<file path="config.mk">
export PLATFORM = asap7
export DESIGN_NAME = rx_align_ctrl
export DESIGN_NICKNAME = d
export VERILOG_FILES = /design/src/rtl/rx_phy_pkg.sv /design/src/rtl/rx_com_window.sv /design/src/rtl/rx_align_ctrl.sv
export SDC_FILE = /design/constraint.sdc
export NUM_CORES = 1
export LEC_CHECK = 0
export ABC_AREA = 1
export BUFFER_PORTS_ARGS = -buffer_cell BUFx2_ASAP7_75t_R
export CORE_AREA = 1.5 1.5 10.3 10.5
export CORNER = BC
export DETAILED_ROUTE_END_ITERATION = 16
export DIE_AREA = 0 0 11.8 12
export PLACE_DENSITY = 0.63
export SLEW_MARGIN = 20
export SYNTH_ARGS = -nofsm -noshare
export SYNTH_HDL_FRONTEND = slang
export SYNTH_SLANG_ARGS = --single-unit
</file>
<file path="constraint.sdc">
# times in ps, capacitances in fF
create_clock -name clk_32f -period 220 [get_ports clk_32f]
set_clock_uncertainty 20 [all_clocks]
set_input_delay 33 -clock clk_32f [delete_from_list [all_inputs] [get_ports clk_32f]]
set_output_delay 33 -clock clk_32f [all_outputs]
set_load 2 [all_outputs]
</file>
<file path="src/rtl/rx_phy_pkg.sv">
// ---------------------------------------------------------------------------
// | Module  : rx_phy_pkg                                                    |
// | Brief   : Shared receive-PHY constants and lane alignment state codes.  |
// | Rev     : 1.0  initial release                                          |
// ---------------------------------------------------------------------------
`default_nettype none

package rx_phy_pkg;

  // Comma symbol used by every receive block for byte alignment.
  localparam logic [7:0] COM_SYM = 8'hBC;

  // Alignment controller states; the encoding is visible on state_out.
  typedef enum logic [1:0] {
    ST_HUNT   = 2'b00,
    ST_CHECK  = 2'b01,
    ST_LOCKED = 2'b10
  } rx_state_e;

endpackage

`default_nettype wire

</file>
<file path="src/rtl/rx_com_window.sv">
// ---------------------------------------------------------------------------
// | Module  : rx_com_window                                                 |
// | Brief   : 8-bit sliding window over the serial lane plus COM detector.  |
// |           The newest bit is taken straight from data_in so a symbol     |
// |           is recognised in the same cycle its last bit arrives.         |
// | Rev     : 1.0  initial release                                          |
// ---------------------------------------------------------------------------
`default_nettype none

module rx_com_window #(
  parameter logic [7:0] COM_SYM = rx_phy_pkg::COM_SYM
) (
  input  logic       clk_32f,
  input  logic       reset,
  input  logic       data_in,
  output logic [7:0] w,
  output logic       is_com
);
  import rx_phy_pkg::*;

  logic [6:0] r_sr;

  // Seven most recent bits, MSB first, shifted on every clock.
  always_ff @(posedge clk_32f) begin
    if (!reset) begin
      r_sr <= 7'd0;
    end else begin
      r_sr <= {r_sr[5:0], data_in};
    end
  end

  assign w      = {r_sr, data_in};
  assign is_com = (w == COM_SYM);

endmodule

`default_nettype wire

</file>
<file path="src/rtl/rx_align_ctrl.sv">
// ---------------------------------------------------------------------------
// | Module  : rx_align_ctrl                                                 |
// | Brief   : Byte alignment and lock controller for one receive lane.      |
// |           Hunts for COM at any bit offset, qualifies lock on LOCK_CNT   |
// |           consecutive COMs, then emits aligned bytes. Lock is dropped   |
// |           on COM starvation (MAX_GAP boundaries) or on resync.          |
// |           Optional macro RX_ALIGN_STATS_EN adds lock_loss_cnt and       |
// |           com_err status outputs.                                       |
// | Rev     : 1.0  initial release                                          |
// ---------------------------------------------------------------------------
`default_nettype none

module rx_align_ctrl #(
  parameter logic [7:0]  COM_SYM  = rx_phy_pkg::COM_SYM,
  parameter int unsigned LOCK_CNT = 4,
  parameter int unsigned MAX_GAP  = 255
) (
  input  logic       clk_32f,
  input  logic       reset,
  input  logic       data_in,
  input  logic       resync,
  output logic [7:0] data_out,
  output logic       valid_out,
  output logic       byte_stb,
  output logic       locked,
  output logic [1:0] state_out
`ifdef RX_ALIGN_STATS_EN
  ,
  output logic [7:0] lock_loss_cnt,
  output logic       com_err
`endif
);
  import rx_phy_pkg::*;

  localparam logic [3:0] c_lock_cnt = 4'(LOCK_CNT);
  localparam logic [7:0] c_max_gap  = 8'(MAX_GAP);

  rx_state_e  r_state;
  rx_state_e  w_state_nxt;
  logic [2:0] r_ph;
  logic [3:0] r_comcnt;
  logic [7:0] r_gap;
  logic [7:0] w_win;
  logic       w_is_com;
  logic       w_boundary;
  logic       w_emit;
  logic [3:0] w_comcnt_inc;
  logic [7:0] w_gap_inc;

  rx_com_window #(
    .COM_SYM (COM_SYM)
  ) u_window (
    .clk_32f (clk_32f),
    .reset   (reset),
    .data_in (data_in),
    .w       (w_win),
    .is_com  (w_is_com)
  );

  assign w_boundary   = (r_ph == 3'd7);
  assign w_comcnt_inc = r_comcnt + 4'd1;
  assign w_gap_inc    = r_gap + 8'd1;
  // resync wins over a coincident boundary, so no byte leaves on that edge.
  assign w_emit       = (r_state == ST_LOCKED) && w_boundary && !resync;
  assign state_out    = r_state;

  // Next-state decision; resync forces a re-hunt from any state.
  always_comb begin
    w_state_nxt = r_state;
    if (resync) begin
      w_state_nxt = ST_HUNT;
    end else begin
      case (r_state)
        ST_HUNT: begin
          if (w_is_com) w_state_nxt = ST_CHECK;
        end
        ST_CHECK: begin
          if (w_boundary) begin
            if (!w_is_com)                       w_state_nxt = ST_HUNT;
            else if (w_comcnt_inc == c_lock_cnt) w_state_nxt = ST_LOCKED;
          end
        end
        ST_LOCKED: begin
          if (w_boundary && !w_is_com && (w_gap_inc == c_max_gap))
            w_state_nxt = ST_HUNT;
        end
        default: w_state_nxt = ST_HUNT;
      endcase
    end
  end

  // State register; locked tracks the same next-state so both move together.
  always_ff @(posedge clk_32f) begin
    if (!reset) begin
      r_state <= ST_HUNT;
      locked  <= 1'b0;
    end else begin
      r_state <= w_state_nxt;
      locked  <= (w_state_nxt == ST_LOCKED);
    end
  end

  // Phase, COM qualification and COM-gap counters.
  always_ff @(posedge clk_32f) begin
    if (!reset || resync) begin
      r_ph     <= 3'd0;
      r_comcnt <= 4'd0;
      r_gap    <= 8'd0;
    end else begin
      case (r_state)
        ST_HUNT: begin
          if (w_is_com) begin
            r_ph     <= 3'd0;
            r_comcnt <= 4'd1;
          end
        end
        ST_CHECK: begin
          r_ph <= r_ph + 3'd1;
          if (w_boundary) begin
            if (w_is_com) begin
              r_comcnt <= w_comcnt_inc;
              if (w_comcnt_inc == c_lock_cnt) r_gap <= 8'd0;
            end else begin
              r_comcnt <= 4'd0;
            end
          end
        end
        ST_LOCKED: begin
          r_ph <= r_ph + 3'd1;
          if (w_boundary) r_gap <= w_is_com ? 8'd0 : w_gap_inc;
        end
        default: begin
          r_ph <= 3'd0;
        end
      endcase
    end
  end

  // Aligned byte output; data_out and valid_out hold between strobes.
  always_ff @(posedge clk_32f) begin
    if (!reset) begin
      data_out  <= 8'd0;
      valid_out <= 1'b0;
      byte_stb  <= 1'b0;
    end else begin
      byte_stb <= w_emit;
      if (resync) begin
        valid_out <= 1'b0;
      end else if (w_emit) begin
        data_out  <= w_win;
        valid_out <= !w_is_com;
      end
    end
  end

`ifdef RX_ALIGN_STATS_EN
  // Saturating count of lock losses and a pulse on each failed qualification.
  always_ff @(posedge clk_32f) begin
    if (!reset) begin
      lock_loss_cnt <= 8'd0;
      com_err       <= 1'b0;
    end else begin
      if ((r_state == ST_LOCKED) && (w_state_nxt == ST_HUNT) && (lock_loss_cnt != 8'hFF))
        lock_loss_cnt <= lock_loss_cnt + 8'd1;
      com_err <= (r_state == ST_CHECK) && !resync && w_boundary && !w_is_com;
    end
  end
`endif

endmodule

`default_nettype wire
</file>
==> flow_summary.toml <==
[critical_path]
worstSetupStartpoint = "r_ph[0]$_SDFFE_PP0P_"
critPathRequiredTime_ps = 231
critical_path_peak_fanout = 9
crit_top_cell = "NOR2x2"
crit_buf_inv = 2
r2r_start = "r_ph[0]$_SDFFE_PP0P_"
cp-start-kind = "register"
crit_family = "simple AND/OR/NAND/NOR gates"
critPathCaptureType = "register"
cpMaxStageDelayCell = "DFFHQNx1"
cp_cell_sequence = "OR3x1, NOR2x2, INVx1, NOR2x2, INVx2, OA21x2"
cpPeakStageDelay_ps = 45
cp_data_arrival_time_ps = 221
path_class = "register to register"

[final_layout]
syn2layout_area_growth_pct = 15.8
final_cell_mix = "DFFHQNx1, INVx1, NOR2x1"
finalInstanceArea_sq_um = 30.2
postLayoutCoreUtil = 0.399
final_common_cell = "DFFHQNx1"
drive_above_1_share = 0.312
n_antenna_cell = 0
nets = 241

[global_routing]
grt_pass1_vias = 1519
gr-usage-all-layers = 0.0379
grt_pass1_wl_um = 706
gr-total-overflow = 0
grt_max_degree = 11

[floorplan]
num_rows = 32
core_sq_um = 75.6
initial_core_util = 0.345
die_w_um = 11.8
dieArea_sq_um = 142
die_h_um = 12
pin_count = 17

[routing]
drtIter0Drc = 18
vias = 1600
route.detailed.drc = 0
ant_nets = 0
first_pass_iters = 2
detail_route.wl_per_cell_um = 1.35
vias_per_cell = 5.32
wirelength_um = 405

[logic_synthesis]
avgSynthCellArea_sq_um = 0.126
synthDistinctLibCells = 27
ys_ff_latch = 34
synth_nets = 211
ys_seq_area_frac = 0.381
synth_area_sq_um = 26.1
yosys_warnings = 1
synth_cells = 207

[clock_network]
clkSlewWorstSetupHoldPaths_ps = 23
insertion_delay_ps = 38
cts_tree = "built"
cts_buffers = 5
root_buffer = "BUFx2"
postCtsSetupBuffers = 0
clk_path_buf_depth = 2
clock-sinks = 34
cts_max_level = 2
ctsHoldBuffers = 3
cts_resized = 0

[place]
portBuffers = 16
pre_cts_ws_ps = 7.17
gp_congestion = 0.531
place_area_sq_um = 29.4
dp_hpwl_um = 322

[sta]
rsz0062_at_grt = "false"
timing.hold.ws_ps = 2.68
maxSlewViolCount = 0
final.min_clock_period_ps = 209
worst_slew_pin_slew_ps = 73.9
fin_crit_sh = 0.952
finalSetupViolations = 0
setup-tns-final_ps = 0
max_slew_margin = 0.769
layout_setup_ws_ps = 10.5
fmax_mhz = 4770
hold_viol_final = 0

[run_status]
status = "finished clean"

[power_and_ir_drop]
worst_ir_drop_vdd_mv = 2.24
power.leakage_nw = 18.0
powerDensity_mw_per_mm2 = 12400

[worst_hold_path]
hold_path_class = "primary input to register"
hp-start = "resync"

[flow_run]
drv_cap = 0
==> registers in the layout (all words and copies together), names as in the netlist, 3 cells and up <==
signal	count
data_out	8
r_gap	8
u_window.r_sr	7
r_comcnt	4
r_ph	3
==> worst register-to-register path, stage delays in order, from the launching register on <==
cell      delay, ps
DFFHQNx1         45
OR3x1            37
NOR2x2           19
INVx1            19
NOR2x2           19
INVx2            23
OA21x2           21
==> cell usage after synthesis, drive strengths merged <==
master   n  area share
AOI21   15       0.067
OA211    1      0.0045
OR4      2      0.0078
OAI21    7       0.031
NAND3    3       0.018
XOR2     4       0.025
INV     37       0.066
NOR2    37        0.13
NOR3     6       0.047
DFFHQN  34        0.38
OR3      1      0.0034
AND2     9       0.030
OA21    14       0.055
AND3     3       0.010
XNOR2    1      0.0062
AND4     1      0.0039
NAND2   19       0.066
BUF      4       0.015
AO21     9       0.030
==> cell type report <==
type                            instances  area (sq um)
Clock buffer                            6         0.481
Clock inverter                          1        0.0729
Fill cell                             387          45.4
Inverter                               37          1.72
Multi-Input combinational cell        132          14.0
Sequential cell                        34          9.91
Tap cell                               64          1.87
Timing Repair Buffer                   27          2.08
==> cell families after synthesis <==
kind of cell              share of synthesized area
xor gates and xnor gates                     0.0308
AOI/OAI and AO/OA                             0.188
buffers and inverters                        0.0806
and+or+nand+nor                               0.320
DFF                                           0.381
==> through the flow <==
step / std cells / power [W]
after floorplan: 207 / 0.000252
after global placement: 291 / 0.000257
after CTS: 301 / 0.000376
after detailed placement: 291 / 0.000257
final: 301 / 0.000373
after global routing: 301 / 0.000384
==> metal layers <==
metal / wire length (um) / part of all wire / global-route usage
M7: 0 / 0 / 0
M2: 179 / 0.44 / 0.0887
M6: 0 / 0 / 0
M5: 15 / 0.037 / 0.0141
M3: 193 / 0.48 / 0.0710
M4: 17 / 0.042 / 0.0114
==> path summary, 6_finish.rpt <==
kind	endpoint	slack, ps	cells past startpoint
max	data_out[6]$_SDFFE_PN0P_	11	6
min reg2reg	data_out[4]$_SDFFE_PN0P_	16	1
max reg2reg	data_out[6]$_SDFFE_PN0P_	11	6
min	r_comcnt[1]$_SDFFE_PP0P_	3	4
==> report_power, final <==
| part | internal, W | switching [W] |
|---|---|---|
| registers | 0.000232 | 0.00000121 |
| clock network | 0.0000441 | 0.0000801 |
| logic | 0.00000583 | 0.00000956 |
| total | 0.000282 | 0.0000908 |
Power figures use the tool's default switching activity.
